Note: the PDK is modified. The flow below ran on ASAP7 with modified .lib files, in which the cells' delays, pin capacitances and power were randomly rescaled. The results are therefore not those of the original ASAP7. The other PDK files (.lef, .gds, wire RC) are unchanged.

`src/rtl/uart_rx.sv`:
```
// UART receiver: 2-flop synchroniser, mid-bit sampling FSM,
// 8N1 frames with optional even parity and error flags.
module uart_rx #(
  parameter int CLKS_PER_BIT = 16,
  parameter int DATA_W       = 8
) (
  input  logic       i_rx_clk,
  input  logic       i_rx_rst,
  input  logic       i_rx_data_in,
  input  logic       i_parity_bit,
  output logic [7:0] o_rx_data_out,
  output logic       o_rx_data_valid,
  output logic       o_rx_busy,
  output logic       o_parity_err,
  output logic       o_frame_err
);

  localparam int H  = CLKS_PER_BIT / 2;
  localparam int CW = $clog2(CLKS_PER_BIT);

  localparam logic [CW-1:0] C_LAST = CW'(CLKS_PER_BIT - 1);
  localparam logic [CW-1:0] C_HALF = CW'(H - 1);
  localparam logic [CW-1:0] C_ONE  = CW'(1);
  localparam logic [2:0]    I_LAST = 3'(DATA_W - 1);

  localparam logic [2:0] S_IDLE  = 3'd0;
  localparam logic [2:0] S_START = 3'd1;
  localparam logic [2:0] S_DATA  = 3'd2;
  localparam logic [2:0] S_PAR   = 3'd3;
  localparam logic [2:0] S_STOP  = 3'd4;
  localparam logic [2:0] S_WAIT  = 3'd5;

  logic              r_sync1;
  logic              r_sync2;
  logic [2:0]        r_state;
  logic [CW-1:0]     r_cnt;
  logic [2:0]        r_idx;
  logic [DATA_W-1:0] r_data;
  logic              r_par_en;
  logic              r_perr;
  logic [7:0]        r_out;
  logic              r_valid;
  logic              r_perr_o;
  logic              r_ferr_o;

  logic w_rx;
  logic w_tick;
  logic w_mid;

  assign w_rx   = r_sync2;
  assign w_tick = (r_cnt == C_LAST);
  assign w_mid  = (r_cnt == C_HALF);

  always_ff @(posedge i_rx_clk or negedge i_rx_rst) begin
    if (!i_rx_rst) begin
      r_sync1  <= 1'b1;
      r_sync2  <= 1'b1;
      r_state  <= S_IDLE;
      r_cnt    <= '0;
      r_idx    <= '0;
      r_data   <= '0;
      r_par_en <= 1'b0;
      r_perr   <= 1'b0;
      r_out    <= 8'h00;
      r_valid  <= 1'b0;
      r_perr_o <= 1'b0;
      r_ferr_o <= 1'b0;
    end else begin
      r_sync1 <= i_rx_data_in;
      r_sync2 <= r_sync1;
      r_valid <= 1'b0;
      case (r_state)
        S_IDLE: begin
          if (!w_rx) begin
            // detect cycle already counts as the first low clock
            r_state  <= S_START;
            r_cnt    <= C_ONE;
            r_idx    <= '0;
            r_par_en <= i_parity_bit;
            r_perr   <= 1'b0;
          end
        end
        S_START: begin
          if (w_mid) begin
            r_cnt   <= '0;
            r_state <= w_rx ? S_IDLE : S_DATA;
          end else begin
            r_cnt <= r_cnt + C_ONE;
          end
        end
        S_DATA: begin
          if (w_tick) begin
            r_cnt  <= '0;
            r_data <= {w_rx, r_data[DATA_W-1:1]};
            if (r_idx == I_LAST) begin
              r_idx   <= '0;
              r_state <= r_par_en ? S_PAR : S_STOP;
            end else begin
              r_idx <= r_idx + 3'd1;
            end
          end else begin
            r_cnt <= r_cnt + C_ONE;
          end
        end
        S_PAR: begin
          if (w_tick) begin
            r_cnt   <= '0;
            r_perr  <= w_rx ^ (^r_data);
            r_state <= S_STOP;
          end else begin
            r_cnt <= r_cnt + C_ONE;
          end
        end
        S_STOP: begin
          if (w_tick) begin
            r_cnt    <= '0;
            r_out    <= 8'(r_data);
            r_valid  <= 1'b1;
            r_perr_o <= r_par_en & r_perr;
            r_ferr_o <= ~w_rx;
            // a low stop bit means break: hold off until line idles
            r_state  <= w_rx ? S_IDLE : S_WAIT;
          end else begin
            r_cnt <= r_cnt + C_ONE;
          end
        end
        S_WAIT: begin
          if (w_rx) r_state <= S_IDLE;
        end
        default: r_state <= S_IDLE;
      endcase
    end
  end

  assign o_rx_data_out   = r_out;
  assign o_rx_data_valid = r_valid;
  assign o_rx_busy       = (r_state != S_IDLE);
  assign o_parity_err    = r_perr_o;
  assign o_frame_err     = r_ferr_o;

endmodule

```
`config.mk`:
```
export PLATFORM = asap7
export DESIGN_NAME = uart_rx
export DESIGN_NICKNAME = d
export VERILOG_FILES = /design/src/rtl/uart_rx.sv
export SDC_FILE = /design/constraint.sdc
export NUM_CORES = 1
export LEC_CHECK = 0
export BUFFER_PORTS_ARGS = -buffer_cell BUFx4_ASAP7_75t_R
export CORE_ASPECT_RATIO = 1.25
export CORE_MARGIN = 1
export CORE_UTILIZATION = 46
export CORNER = TC
export CTS_CLUSTER_DIAMETER = 10
export CTS_CLUSTER_SIZE = 14
export DETAILED_ROUTE_END_ITERATION = 10
export PLACE_DENSITY = 0.65
export SYNTH_ARGS = -nofsm -noshare
export SYNTH_HDL_FRONTEND = slang
export SYNTH_SLANG_ARGS = --single-unit
export TC_NLDM_LIB_FILES = /design/modified/asap7sc7p5t_AO_RVT_TT_nldm_211120.lib /design/modified/asap7sc7p5t_INVBUF_RVT_TT_nldm_220122.lib /design/modified/asap7sc7p5t_OA_RVT_TT_nldm_211120.lib /design/modified/asap7sc7p5t_SIMPLE_RVT_TT_nldm_211120.lib /design/modified/asap7sc7p5t_SEQ_RVT_TT_nldm_220123.lib
```
`constraint.sdc`:
```
# times in ps, capacitances in fF
create_clock -name i_rx_clk -period 489 [get_ports i_rx_clk]
set_clock_uncertainty 20 [all_clocks]
set_input_delay 24.45 -clock i_rx_clk [delete_from_list [all_inputs] [get_ports i_rx_clk]]
set_output_delay 24.45 -clock i_rx_clk [all_outputs]
set_load 1 [all_outputs]
```
`asap7_excerpts/config.mk`:
```
# Some lines of asap7/config.mk
# The design's config.mk overrides what is set with ?=.
export DONT_USE_CELLS          = *x1p*_ASAP7* *xp*_ASAP7*
export DONT_USE_CELLS          += SDF* ICG*
export MIN_ROUTING_LAYER       ?= M2
export MIN_CLK_ROUTING_LAYER   ?= M4
export MAX_ROUTING_LAYER       ?= M7
```
`asap7_excerpts/tech.lef`:
```
# Some lines of asap7/lef/asap7_tech_1x_201209.lef
LAYER M1
  TYPE ROUTING ;
  DIRECTION VERTICAL ;
  PITCH 0.036 ;
  WIDTH 0.018 ;
END M1
LAYER M2
  TYPE ROUTING ;
  DIRECTION HORIZONTAL ;
  WIDTH 0.018 ;
  PITCH 0.045 0.036 ;
END M2
LAYER M3
  TYPE ROUTING ;
  DIRECTION VERTICAL ;
  PITCH 0.036 ;
  WIDTH 0.018 ;
END M3
LAYER M4
  TYPE ROUTING ;
  DIRECTION HORIZONTAL ;
  PITCH 0.048 ;
  WIDTH 0.024 ;
END M4
LAYER M5
  TYPE ROUTING ;
  DIRECTION VERTICAL ;
  PITCH 0.048 ;
  WIDTH 0.024 ;
END M5
LAYER M6
  TYPE ROUTING ;
  DIRECTION HORIZONTAL ;
  PITCH 0.064 ;
  WIDTH 0.032 ;
END M6
LAYER M7
  TYPE ROUTING ;
  DIRECTION VERTICAL ;
  PITCH 0.064 ;
  WIDTH 0.032 ;
  TYPE ROUTING ;
  DIRECTION VERTICAL ;
END M7
# Some lines of asap7/lef/asap7sc7p5t_28_R_1x_220121a.lef
SITE asap7sc7p5t
  CLASS CORE ;
  SIZE 0.054 BY 0.270 ;
END asap7sc7p5t
```
`asap7_excerpts/setRC.tcl`:
```
# Some lines of asap7/setRC.tcl
# kohm/um and fF/um, for estimates until the routed wires are extracted.
set_layer_rc -layer M2 -resistance 4.62311E-02 -capacitance 1.84542E-01
set_layer_rc -layer M3 -resistance 3.63251E-02 -capacitance 1.53955E-01
set_layer_rc -layer M4 -resistance 2.03083E-02 -capacitance 1.89434E-01
set_layer_rc -layer M5 -resistance 1.93005E-02 -capacitance 1.71593E-01
set_layer_rc -layer M6 -resistance 1.18619E-02 -capacitance 1.76146E-01
set_layer_rc -layer M7 -resistance 1.25311E-02 -capacitance 1.47030E-01
set_wire_rc -signal -resistance 3.23151E-02 -capacitance 1.73323E-01
set_wire_rc -clock -resistance 5.13971E-02 -capacitance 1.44549E-01
```
`asap7_excerpts/modified/cells.lib`:
```
/* modified .lib: these are not the original PDK's values */
/* An excerpt, not the whole library; the values are the modified ones that the flow read. Cells:
   for some kinds of gate, the type with the most instances after synthesis. It also covers part of
   the worst setup path after layout. Some of that path's arcs have their delay table, with only the
   index points near the path's slews and loads. Of an arc's conditions, only those that set its
   delay on the path are kept. Further tables are examples, with their first few index points only.
   Units and nominal conditions, the same in each file, are given once. Everything else is left out.
   */
/* /design/modified/asap7sc7p5t_AO_RVT_TT_nldm_211120.lib (modified) */
library (asap7sc7p5t_AO_RVT_TT_nldm_211120) {
  delay_model : table_lookup;
  capacitive_load_unit (1,ff);
  leakage_power_unit : "1pW";
  time_unit : "1ps";
  voltage_unit : "1V";
  input_threshold_pct_fall : 50;
  input_threshold_pct_rise : 50;
  nom_voltage : 0.7;
  output_threshold_pct_fall : 50;
  output_threshold_pct_rise : 50;
  slew_lower_threshold_pct_fall : 10;
  slew_lower_threshold_pct_rise : 10;
  slew_upper_threshold_pct_fall : 90;
  slew_upper_threshold_pct_rise : 90;
  lu_table_template (delay_template_7x7_x1) {
    variable_1 : input_net_transition;
    variable_2 : total_output_net_capacitance;
  }
  cell (AOI21x1_ASAP7_75t_R) {
    area : 0.11664;
    leakage_power () {
      value : 78.7146;
    }
    pin (Y) {
      direction : output;
      function : "(!A1 * !B) + (!A2 * !B)";
      max_capacitance : 23.04;
      timing () {
        related_pin : "B";
        timing_sense : negative_unate;
        timing_type : combinational;
        when : "(A1 * !A2)";
        cell_rise (delay_template_7x7_x1) {
          index_1 ("5, 10, 20");
          index_2 ("0.72, 1.44");
          values ( \
            "16.4418, 21.0715", \
            "18.8066, 23.5203", \
            "23.809, 28.677" \
          );
        }
      }
    }
    pin (A1) {
      direction : input;
      capacitance : 1.16815;
    }
    pin (A2) {
      direction : input;
      capacitance : 1.01145;
    }
    pin (B) {
      direction : input;
      capacitance : 1.19109;
    }
  }
}
/* /design/modified/asap7sc7p5t_INVBUF_RVT_TT_nldm_220122.lib (modified) */
library (asap7sc7p5t_INVBUF_RVT_TT_nldm_211120) {
  lu_table_template (delay_template_7x7_x1) {
    variable_1 : input_net_transition;
    variable_2 : total_output_net_capacitance;
  }
  cell (BUFx2_ASAP7_75t_R) {
    area : 0.0729;
    leakage_power () {
      value : 80.4913;
    }
    pin (Y) {
      direction : output;
      function : "A";
      max_capacitance : 92.16;
    }
    pin (A) {
      direction : input;
      capacitance : 0.448794;
    }
  }
  cell (BUFx3_ASAP7_75t_R) {
    area : 0.08748;
    pin (Y) {
      direction : output;
      function : "A";
      max_capacitance : 92.16;
      timing () {
        related_pin : "A";
        timing_sense : positive_unate;
        timing_type : combinational;
        cell_fall (delay_template_7x7_x1) {
          index_1 ("20, 40, 80");
          index_2 ("2.88, 5.76, 11.52");
          values ( \
            "28.3566, 32.7282, 40.337", \
            "35.7524, 40.2689, 48.1049", \
            "45.9899, 50.7699, 58.8739" \
          );
        }
      }
    }
    pin (A) {
      direction : input;
      capacitance : 0.528856;
    }
  }
  cell (INVx1_ASAP7_75t_R) {
    area : 0.04374;
    leakage_power () {
      value : 37.8575;
    }
    pin (Y) {
      direction : output;
      function : "!A";
      max_capacitance : 46.08;
      timing () {
        related_pin : "A";
        timing_sense : negative_unate;
        timing_type : combinational;
        cell_rise (delay_template_7x7_x1) {
          index_1 ("5, 10");
          index_2 ("0.72, 1.44");
          values ( \
            "10.9133, 15.5492", \
            "13.745, 18.3531" \
          );
        }
      }
    }
    pin (A) {
      direction : input;
      capacitance : 0.694319;
    }
  }
}
/* /design/modified/asap7sc7p5t_OA_RVT_TT_nldm_211120.lib (modified) */
library (asap7sc7p5t_OA_RVT_TT_nldm_211120) {
  lu_table_template (delay_template_7x7_x1) {
    variable_1 : input_net_transition;
    variable_2 : total_output_net_capacitance;
  }
  power_lut_template (power_template_7x7_x1) {
    variable_1 : input_transition_time;
    variable_2 : total_output_net_capacitance;
  }
  cell (OA21x2_ASAP7_75t_R) {
    area : 0.10206;
    leakage_power () {
      value : 112.028;
    }
    pin (Y) {
      direction : output;
      function : "(A1 * B) + (A2 * B)";
      max_capacitance : 92.16;
      timing () {
        related_pin : "A1";
        timing_sense : positive_unate;
        timing_type : combinational;
        cell_rise (delay_template_7x7_x1) {
          index_1 ("5, 10, 20");
          index_2 ("1.44, 2.88");
          values ( \
            "38.2835, 44.9771", \
            "41.0439, 47.733", \
            "47.0521, 53.6396" \
          );
        }
      }
      internal_power () {
        related_pin : "B";
        when : "(!A1 * A2)";
        rise_power (power_template_7x7_x1) {
          index_1 ("5, 10");
          index_2 ("1.44, 2.88, 5.76");
          values ( \
            "0.123575, 0.129547, 0.135606", \
            "0.120941, 0.126732, 0.132946" \
          );
        }
      }
    }
    pin (A1) {
      direction : input;
      capacitance : 0.4382;
    }
    pin (A2) {
      direction : input;
      capacitance : 0.462064;
    }
    pin (B) {
      direction : input;
      capacitance : 0.452397;
    }
  }
}
/* /design/modified/asap7sc7p5t_SIMPLE_RVT_TT_nldm_211120.lib (modified) */
library (asap7sc7p5t_SIMPLE_RVT_TT_nldm_211120) {
  lu_table_template (delay_template_7x7_x1) {
    variable_1 : input_net_transition;
    variable_2 : total_output_net_capacitance;
  }
  power_lut_template (power_template_7x7_x1) {
    variable_1 : input_transition_time;
    variable_2 : total_output_net_capacitance;
  }
  cell (AND2x2_ASAP7_75t_R) {
    area : 0.08748;
    leakage_power () {
      value : 89.8716;
    }
    pin (Y) {
      direction : output;
      function : "(A * B)";
      max_capacitance : 92.16;
      timing () {
        related_pin : "B";
        timing_sense : positive_unate;
        timing_type : combinational;
        cell_fall (delay_template_7x7_x1) {
          index_1 ("20, 40");
          index_2 ("1.44, 2.88, 5.76");
          values ( \
            "26.3223, 29.661, 35.3954", \
            "33.2992, 36.7538, 42.4705" \
          );
        }
      }
    }
    pin (A) {
      direction : input;
      capacitance : 0.449493;
    }
    pin (B) {
      direction : input;
      capacitance : 0.489479;
    }
  }
  cell (NAND2x1_ASAP7_75t_R) {
    area : 0.08748;
    leakage_power () {
      value : 52.9166;
    }
    pin (Y) {
      direction : output;
      function : "(!A) + (!B)";
      max_capacitance : 46.08;
      timing () {
        related_pin : "A";
        timing_sense : negative_unate;
        timing_type : combinational;
        cell_rise (delay_template_7x7_x1) {
          index_1 ("5, 10, 20");
          index_2 ("0.72, 1.44");
          values ( \
            "14.943, 19.2115", \
            "17.4132, 21.8218", \
            "22.681, 27.0065" \
          );
        }
      }
      internal_power () {
        related_pin : "B";
        rise_power (power_template_7x7_x1) {
          index_1 ("5, 10, 20");
          index_2 ("0.72, 1.44");
          values ( \
            "0.172567, 0.179431", \
            "0.165778, 0.171156", \
            "0.159062, 0.163154" \
          );
        }
      }
    }
    pin (A) {
      direction : input;
      capacitance : 1.01989;
    }
    pin (B) {
      direction : input;
      capacitance : 1.02004;
    }
  }
  cell (NOR2x1_ASAP7_75t_R) {
    area : 0.08748;
    leakage_power () {
      value : 57.444;
    }
    pin (Y) {
      direction : output;
      function : "(!A * !B)";
      max_capacitance : 46.08;
      timing () {
        related_pin : "A";
        timing_sense : negative_unate;
        timing_type : combinational;
        cell_rise (delay_template_7x7_x1) {
          index_1 ("5, 10, 20");
          index_2 ("0.72, 1.44");
          values ( \
            "13.2945, 17.3134", \
            "15.4483, 19.4989", \
            "18.8679, 23.3752" \
          );
        }
      }
    }
    pin (A) {
      direction : input;
      capacitance : 1.1816;
    }
    pin (B) {
      direction : input;
      capacitance : 1.20027;
    }
  }
  cell (OR3x1_ASAP7_75t_R) {
    area : 0.08748;
    leakage_power () {
      value : 82.9807;
    }
    pin (Y) {
      direction : output;
      function : "(A) + (B) + (C)";
      max_capacitance : 46.08;
      timing () {
        related_pin : "B";
        timing_sense : positive_unate;
        timing_type : combinational;
        cell_fall (delay_template_7x7_x1) {
          index_1 ("40, 80, 160");
          index_2 ("1.44, 2.88, 5.76");
          values ( \
            "76.9821, 88.7688, 109.115", \
            "90.6342, 102.835, 123.784", \
            "110.881, 123.668, 144.973" \
          );
        }
      }
    }
    pin (A) {
      direction : input;
      capacitance : 0.621084;
    }
    pin (B) {
      direction : input;
      capacitance : 0.580715;
    }
    pin (C) {
      direction : input;
      capacitance : 0.581015;
    }
  }
  cell (OR5x1_ASAP7_75t_R) {
    area : 0.11664;
    pin (Y) {
      direction : output;
      function : "(A) + (B) + (C) + (D) + (E)";
      max_capacitance : 46.08;
      timing () {
        related_pin : "E";
        timing_sense : positive_unate;
        timing_type : combinational;
        cell_fall (delay_template_7x7_x1) {
          index_1 ("40, 80");
          index_2 ("2.88, 5.76, 11.52");
          values ( \
            "125.006, 148.366, 188.797", \
            "134.92, 158.495, 199.092" \
          );
        }
      }
    }
    pin (A) {
      direction : input;
      capacitance : 0.542494;
    }
    pin (B) {
      direction : input;
      capacitance : 0.49315;
    }
    pin (C) {
      direction : input;
      capacitance : 0.491406;
    }
    pin (D) {
      direction : input;
      capacitance : 0.492068;
    }
    pin (E) {
      direction : input;
      capacitance : 0.531241;
    }
  }
  cell (TIEHIx1_ASAP7_75t_R) {
    area : 0.04374;
    leakage_power () {
      value : 0.719003;
    }
    pin (H) {
      direction : output;
      function : "1";
    }
  }
  cell (XNOR2x1_ASAP7_75t_R) {
    area : 0.17496;
    leakage_power () {
      value : 167.291;
    }
    pin (Y) {
      direction : output;
      function : "(A * B) + (!A * !B)";
      max_capacitance : 46.08;
      timing () {
        related_pin : "A";
        timing_sense : positive_unate;
        timing_type : combinational;
        when : "B";
        cell_rise (delay_template_7x7_x1) {
          index_1 ("5, 10, 20");
          index_2 ("0.72, 1.44");
          values ( \
            "38.5018, 42.8422", \
            "41.3692, 45.5187", \
            "47.6221, 51.7508" \
          );
        }
      }
    }
    pin (A) {
      direction : input;
      capacitance : 1.59554;
    }
    pin (B) {
      direction : input;
      capacitance : 1.59217;
    }
  }
}
/* /design/modified/asap7sc7p5t_SEQ_RVT_TT_nldm_220123.lib (modified) */
library (asap7sc7p5t_SEQ_RVT_TT_nldm_220123) {
  lu_table_template (delay_template_7x7) {
    variable_1 : input_net_transition;
    variable_2 : total_output_net_capacitance;
  }
  power_lut_template (passive_power_template_7x1) {
    variable_1 : input_transition_time;
  }
  cell (DFFASRHQNx1_ASAP7_75t_R) {
    area : 0.37908;
    leakage_power () {
      value : 193.332;
    }
    pin (QN) {
      direction : output;
      function : "IQN";
      max_capacitance : 46.08;
      timing () {
        related_pin : "CLK";
        timing_sense : non_unate;
        timing_type : rising_edge;
        cell_fall (delay_template_7x7) {
          index_1 ("20, 40");
          index_2 ("1.44, 2.88, 5.76");
          values ( \
            "98.6184, 112.798, 133.751", \
            "107.456, 121.639, 142.599" \
          );
        }
      }
    }
    pin (CLK) {
      direction : input;
      capacitance : 0.527705;
      internal_power () {
        when : "(!D * !RESETN * !SETN * !QN)";
        rise_power (passive_power_template_7x1) {
          index_1 ("5, 10, 20");
          values ( \
            "0.20026, 0.198081, 0.194421" \
          );
        }
      }
    }
    pin (D) {
      direction : input;
      capacitance : 0.640314;
    }
    pin (RESETN) {
      direction : input;
      capacitance : 0.843361;
    }
    pin (SETN) {
      direction : input;
      capacitance : 1.23057;
    }
    ff (IQN,IQNN) {
      clear : "!SETN";
      clocked_on : "CLK";
      next_state : "!D";
      preset : "!RESETN";
    }
  }
}
```
The following results are with the modified .lib, not the original.
# After elaboration in Yosys (flattened, before gate mapping)
# Cells that the tools add are included.
[word_totals]
ram_bits = 0
latch_bits = 0
output_inout_bits = 12
ff_bits = 33
rom_bits = 0
inputBits = 4
n_memories = 0
[op_classes]
n_eq_ne = 15
order_cmp = 0
div_mod_pow = 0
n_addsub = 2
n_bitwise = 3
n_reduce_logical = 14
muxes = 24
n_shift = 0
mul = 0
[op_table]
columns = ["op", "n"]
rows = [
  ["2-to-1 mux 3 bit", 12],
  ["case mux 3 bit (6 select lines)", 1],
  ["!= test 2 bit, second input constant", 7],
  ["2-to-1 mux 4 bit", 3],
  ["case mux 4 bit (3 select lines)", 1],
  ["equality test 3 bit, second input constant", 3],
  ["AND reduction 2 bit", 4],
  ["XOR reduction 8 bit", 1],
  ["AND reduction 7 bit", 1],
  ["equality test 3 x 2 -> 1 bit, second input constant", 2],
  ["case mux 3 bit (2 select lines)", 1],
  ["AND reduction 3 bit", 2],
  ["nonzero test 3 bit", 2],
  ["adder 4 x 1 -> 4 bit, second input constant", 1],
  ["equality test 4 x 3 -> 1 bit, second input constant", 1],
  ["equality test 4 bit, second input constant", 1],
  ["2-to-1 mux 1 bit", 4],
  ["nonzero test 2 bit", 2],
  ["adder 3 x 1 -> 3 bit, second input constant", 1],
  ["equality test 3 x 1 -> 1 bit, second input constant", 1],
  ["logical NOT 3 bit", 1],
  ["OR reduction 3 bit", 1],
  ["2-to-1 mux 2 bit", 1],
  ["case mux 1 bit (2 select lines)", 1],
  ["other kinds (3)", 3],
]

# Depth between registers and ports, before layout
[logic_depth]
ltp_word = 4
depth_mapped = 7
ltp_nobuf = 6

# Worst setup path after synthesis
# Ideal clock, no wire load.
[synth_timing]
path_kind = "reg-to-reg"
startpoint = "register r_data[5]"
endpoint = "register r_perr"
t_arrival_ps = 428.5
period_less_slack_ps = 488.9
n_path_buf = 0
path_stages_with_launch = 6
t_required_ps = 428.6
path_slack_ps = 0.1
path_cell_list = "DFFASRHQNx1 XNOR2x1 XNOR2x1 XNOR2x2 XNOR2x1 OA21x2"
[synth_between]
elab_chain_cells = 4
[synth_rtl]
columns = ["item", "line", "rtl"]
rows = [
  ["from (decl)", "38", "logic [DATA_W-1:0] r_data;"],
  ["from (signal assigned)", "94", "r_data <= {w_rx, r_data[DATA_W-1:1]};"],
  ["XOR reduction 8 bit", "108", "r_perr <= w_rx ^ (^r_data);"],
  ["XOR 1 bit", "108", ""],
  ["2-to-1 mux 1 bit", "106", "if (w_tick) begin"],
  ["case mux 1 bit (2 select lines)", "72", "case (r_state)"],
  ["to (signal assigned)", "108", ""],
  ["to (decl)", "40", "logic r_perr;"],
]
# Every way passes these cells. The select of a mux whose other input is x is not followed.
# A chain may end at the register's enable or synchronous reset.

# Worst setup path in the final report
[layout_timing]
startpoint = "register r_cnt[1]"
endpoint = "register r_data[1]"
[layout_between]
elab_chain_cells = 2
[layout_rtl]
columns = ["item", "line", "rtl"]
rows = [
  ["from (decl)", "36", "logic [CW-1:0] r_cnt;"],
  ["from (signal assigned)", "88", "r_cnt <= r_cnt + C_ONE;"],
  ["from (signal assigned)", "102", "r_cnt <= r_cnt + C_ONE;"],
  ["from (signal assigned)", "111", "r_cnt <= r_cnt + C_ONE;"],
  ["equality test 4 bit", "51", "assign w_tick = (r_cnt == C_LAST);"],
  ["AND reduction 2 bit (no source line)", "n/a", ""],
]
# Every way passes these cells.

# Cells and area after synthesis, for the excerpt's cell types
[synth_cell_usage]
columns = ["cell_type", "n", "area_um2"]
rows = [
  ["DFFASRHQNx1", 33, 12.510],
  ["INVx1", 22, 0.962],
  ["NAND2x1", 15, 1.312],
  ["OA21x2", 14, 1.429],
  ["AOI21x1", 10, 1.166],
  ["AND2x2", 10, 0.875],
  ["BUFx2", 7, 0.510],
  ["OR3x1", 6, 0.525],
  ["XNOR2x1", 4, 0.700],
  ["OR5x1", 2, 0.233],
  ["BUFx3", 2, 0.175],
  ["NOR2x1", 2, 0.175],
  ["TIEHIx1", 1, 0.044],
  ["other types (16)", 46, 5.409],
  ["all cells", 174, 26.025],
]

# Cell delays on the worst setup path of the routed design
# Loads are pin plus wire capacitance. Wire resistance can move a delay away from a plain table lookup.
[layout_launch]
path_kind = "reg-to-reg"
launch_clock_arrival_ps = 60.0
[layout_arcs]
columns = ["cell_type", "pins", "edges", "input_wire_delay_ps", "in_slew_ps", "output_load_fF", "arc_delay_ps"]
rows = [
  ["DFFASRHQNx1", "CLK to QN", "rise to fall", 0.0, 37.9, 1.52, 107.3],
  ["OR3x1", "B to Y", "fall to fall", 0.1, 44.1, 2.58, 87.6],
  ["OR5x1", "E to Y", "fall to fall", 0.3, 50.0, 3.87, 135.2],
  ["BUFx3", "A to Y", "fall to fall", 0.4, 79.8, 5.09, 49.2],
  ["AND2x2", "B to Y", "fall to fall", 1.1, 22.8, 1.30, 26.9],
  ["AOI21x1", "B to Y", "fall to rise", 0.1, 12.8, 0.82, 20.9],
]
[layout_path_end]
t_arrival_ps = 489.1
t_required_ps = 500.3
path_slack_ps = 11.2

The following results are with the modified .lib, not the original.
==> impl_metrics.ini <==
[die]
y_dimension_of_the_die_um = 10.4
placement_rows = 30
die_w_um = 8.73
core_region_area_um2 = 54.2
die_area_um2 = 90.8
floorplan.io_pins = 16
initial_utilization_pct = 48.0

[setup_path]
start_kind = flop
cp_data_arrival_time_ps = 489
cp.required_ps = 500
critical_path.max_fanout = 8
worstSetupEndpointType = flop
critical_path_class = flop to flop

[global_routing]
grt.busiest_layer = M3
global_route.usage.m3_pct = 13.9
grt_start_max_net_pins = 34
first_global_vias = 1712
grtUsagem4_pct = 1.98
m2_usage_pct = 13.3
global_route_wire_length_before_repair_um = 755
overall_global_routing_resource_usage_pct = 6.39
total_congestion_overflow = 0

[cells_and_area]
stdcell_area_um2 = 32.6
syn2layout_area_growth_pct = 25.2
number_of_non_filler_instances_in_the_completed_layout = 303
drive_above_1_share_pct = 35.8
antenna_cells = 0
nNetsFinal = 246
filler_cell_count = 293
final_util_pct = 60.1
most-common-layout-cells = DFFASRHQNx1_ASAP7_75t_R, TIEHIx1_ASAP7_75t_R, INVx1_ASAP7_75t_R

[timing]
period_needed_ps = 478
max_clock_freq_mhz = 2090
timing.slew.headroom_pct = 41.7
setup_viol = 0
finalHoldViolCount = 0
final_min_period_over_clock_period_pct = 97.7
grt_setup_unrepaired = true
drv_slew = 0
worst_pin_slew_ps = 187

[clock_network]
cts-htree-levels = 2
max-clock-path-buffers = 2
clkLatencyLatePin_ps = 61
cts_tree = done
clkTransAtPathRegs_ps = 39
cts_inserted_buffers = 5
cts.sink_count = 33
root_buffer = BUFx2_ASAP7_75t_R

[power_and_ir_drop]
cellInternalPower_w = 0.000172
power.combinational.fraction_pct = 56.3
share_clk_of_total_power_pct = 15.1
power.leakage_nw = 15.7
switching_share_pct = 44.5
power-per-cell-area_nw_per_um2 = 9510
seq_power_share_pct = 28.6
switchingPower_w = 0.000138
vdd_ir_drop_max_mv = 1.52

[route]
wl_per_cell_um = 1.45
vias = 1747
avgViaCountPerCell = 5.77
detail_route.drc_violations = 0
antenna_violating_nets_post_route = 0
drtIter0Drc = 11
dr.pass1.iters = 4
routed_wirelength_um = 438

[placement]
routabilityCongestion = 0.518
placed_cells_incl_taps = 284
port-buffer-count = 15
dpl-instance-area_um2 = 31.0
hpwlAfterDp_um = 336

[synthesis]
postSynthCellCount = 174
mappedNetlistArea_um2 = 26.0
synth-seq-area-share_pct = 48.1
leading_register_cell_type_out_of_synthesis = DFFASRHQNx1_ASAP7_75t_R
postSynthRegisterBits = 33
yosys.cell_types.count = 29
asyncSetResetFlopFracSynth_pct = 100
yosys_warnings = 1
syn_avg_cell_area_um2 = 0.150

[outcome]
outcome = complete, no violations

[run]
drv_cap = 0

[worst_hold_path]
min_path_type = input port to asynchronous set/reset pin
[registers in the layout (all words and copies together), names as in the netlist]
signal,count
r_par_en,1
r_sync2,1
r_cnt,4
o_parity_err,1
r_idx,3
r_sync1,1
r_state,3
o_rx_data_valid,1
r_data,8
o_frame_err,1
r_perr,1
o_rx_data_out,8
[worst max-delay path: stages (launching register included)]
cell and delay [ps]:
DFFASRHQNx1_ASAP7_75t_R 107, OR3x1_ASAP7_75t_R 88, OR5x1_ASAP7_75t_R 135, BUFx3_ASAP7_75t_R 49
AND2x2_ASAP7_75t_R 27, AOI21x1_ASAP7_75t_R 21
[metrics by stage]
step                worst slack [ps]  power [W]  TNS [ps]  hold slack (ps)
floorplan                      0.132   0.000229         0            -37.2
global placement                12.6   0.000259         0             15.2
detailed placement              3.34   0.000264         0             15.9
CTS                             7.53   0.000311         0             1.00
global route                   -4.14   0.000324     -4.14             12.3
finish                          11.2   0.000310         0             13.5
[power by group through the flow]
| stage | Clock (W) | Combinational [W] | Sequential (W) |
|---|---|---|---|
| global placement | 0 | 0.000169 | 0.0000895 |
| detailed placement | 0 | 0.000173 | 0.0000906 |
| floorplan | 0 | 0.000139 | 0.0000905 |
| global route | 0.0000503 | 0.000184 | 0.0000902 |
| CTS | 0.0000483 | 0.000174 | 0.0000887 |
| finish | 0.0000469 | 0.000174 | 0.0000886 |
[final timing paths]
| check | from | endpoint | slack (ps) | cells past startpoint |
|---|---|---|---|---|
| max | r_cnt[1]$_DFFE_PN0P_ | r_data[1]$_DFFE_PN0P_ | 11 | 5 |
| min | i_rx_rst | o_rx_data_out[4]$_DFFE_PN0P_ | 14 | 4 |
| max reg2reg | r_cnt[1]$_DFFE_PN0P_ | r_data[1]$_DFFE_PN0P_ | 11 | 5 |
| min reg2reg | r_sync1$_DFF_PN1_ | r_sync2$_DFF_PN1_ | 58 | 1 |
| max in group asynchronous | i_rx_rst | r_sync2$_DFF_PN1_ | 320 | 4 |
| min in group i_rx_clk | i_rx_data_in | r_sync1$_DFF_PN1_ | 18 | 5 |
[Yosys cell counts (2+ instances only)]
| master | number | area (um2) |
|---|---|---|
| OA21x2_ASAP7_75t_R | 14 | 1.43 |
| AND4x1_ASAP7_75t_R | 3 | 0.306 |
| NOR2x1_ASAP7_75t_R | 2 | 0.175 |
| BUFx2_ASAP7_75t_R | 7 | 0.510 |
| OR2x2_ASAP7_75t_R | 3 | 0.262 |
| XNOR2x2_ASAP7_75t_R | 3 | 0.481 |
| BUFx6f_ASAP7_75t_R | 2 | 0.292 |
| OAI21x1_ASAP7_75t_R | 6 | 0.700 |
| AND2x2_ASAP7_75t_R | 10 | 0.875 |
| AND3x1_ASAP7_75t_R | 8 | 0.700 |
| DFFASRHQNx1_ASAP7_75t_R | 33 | 12.5 |
| BUFx3_ASAP7_75t_R | 2 | 0.175 |
| AO21x1_ASAP7_75t_R | 7 | 0.612 |
| OA211x2_ASAP7_75t_R | 3 | 0.350 |
| OR5x1_ASAP7_75t_R | 2 | 0.233 |
| AO32x1_ASAP7_75t_R | 2 | 0.233 |
| OR3x1_ASAP7_75t_R | 6 | 0.525 |
| AO211x2_ASAP7_75t_R | 3 | 0.700 |
| XNOR2x1_ASAP7_75t_R | 4 | 0.700 |
| INVx1_ASAP7_75t_R | 22 | 0.962 |
| NAND2x1_ASAP7_75t_R | 15 | 1.31 |
| AOI21x1_ASAP7_75t_R | 10 | 1.17 |
[metal layers]
metal | vias up | wire length, um
M7 | - | 0
M4 | 10 | 24
M1 | 674 | -
M6 | 0 | 0
M2 | 998 | 165
M3 | 65 | 238
M5 | 0 | 9
[final cells by class]
class / instances / area, um2 / area share [%]
Timing Repair Buffer: 40 / 3.65 / 11.2
Multi-Input combinational cell: 106 / 11.5 / 35.2
Tap cell: 60 / 1.75 / 5.37
Inverter: 23 / 1.04 / 3.18
Sequential cell: 33 / 12.5 / 38.4
Clock buffer: 7 / 0.656 / 2.01
Clock inverter: 1 / 0.0729 / 0.224
Tie cell: 33 / 1.44 / 4.43
[repair_timing]
action,in CTS,in global routing
gates cloned,0,0
hold endpoints to repair,35,1
setup buffers,0,2
hold buffers,8,1
gates resized for setup,1,0
setup endpoints to repair,1,9
pin swaps,0,3
[logic make-up after synthesis]
family	count (synthesis)	synth area share [%]
simple gates	50	17.3
compound gates	48	21.7
buf+inv	34	7.68
flops	33	48.1
xor+xnor	8	5.15
other cells	1	0.168
(Power assumes the default switching activity.)
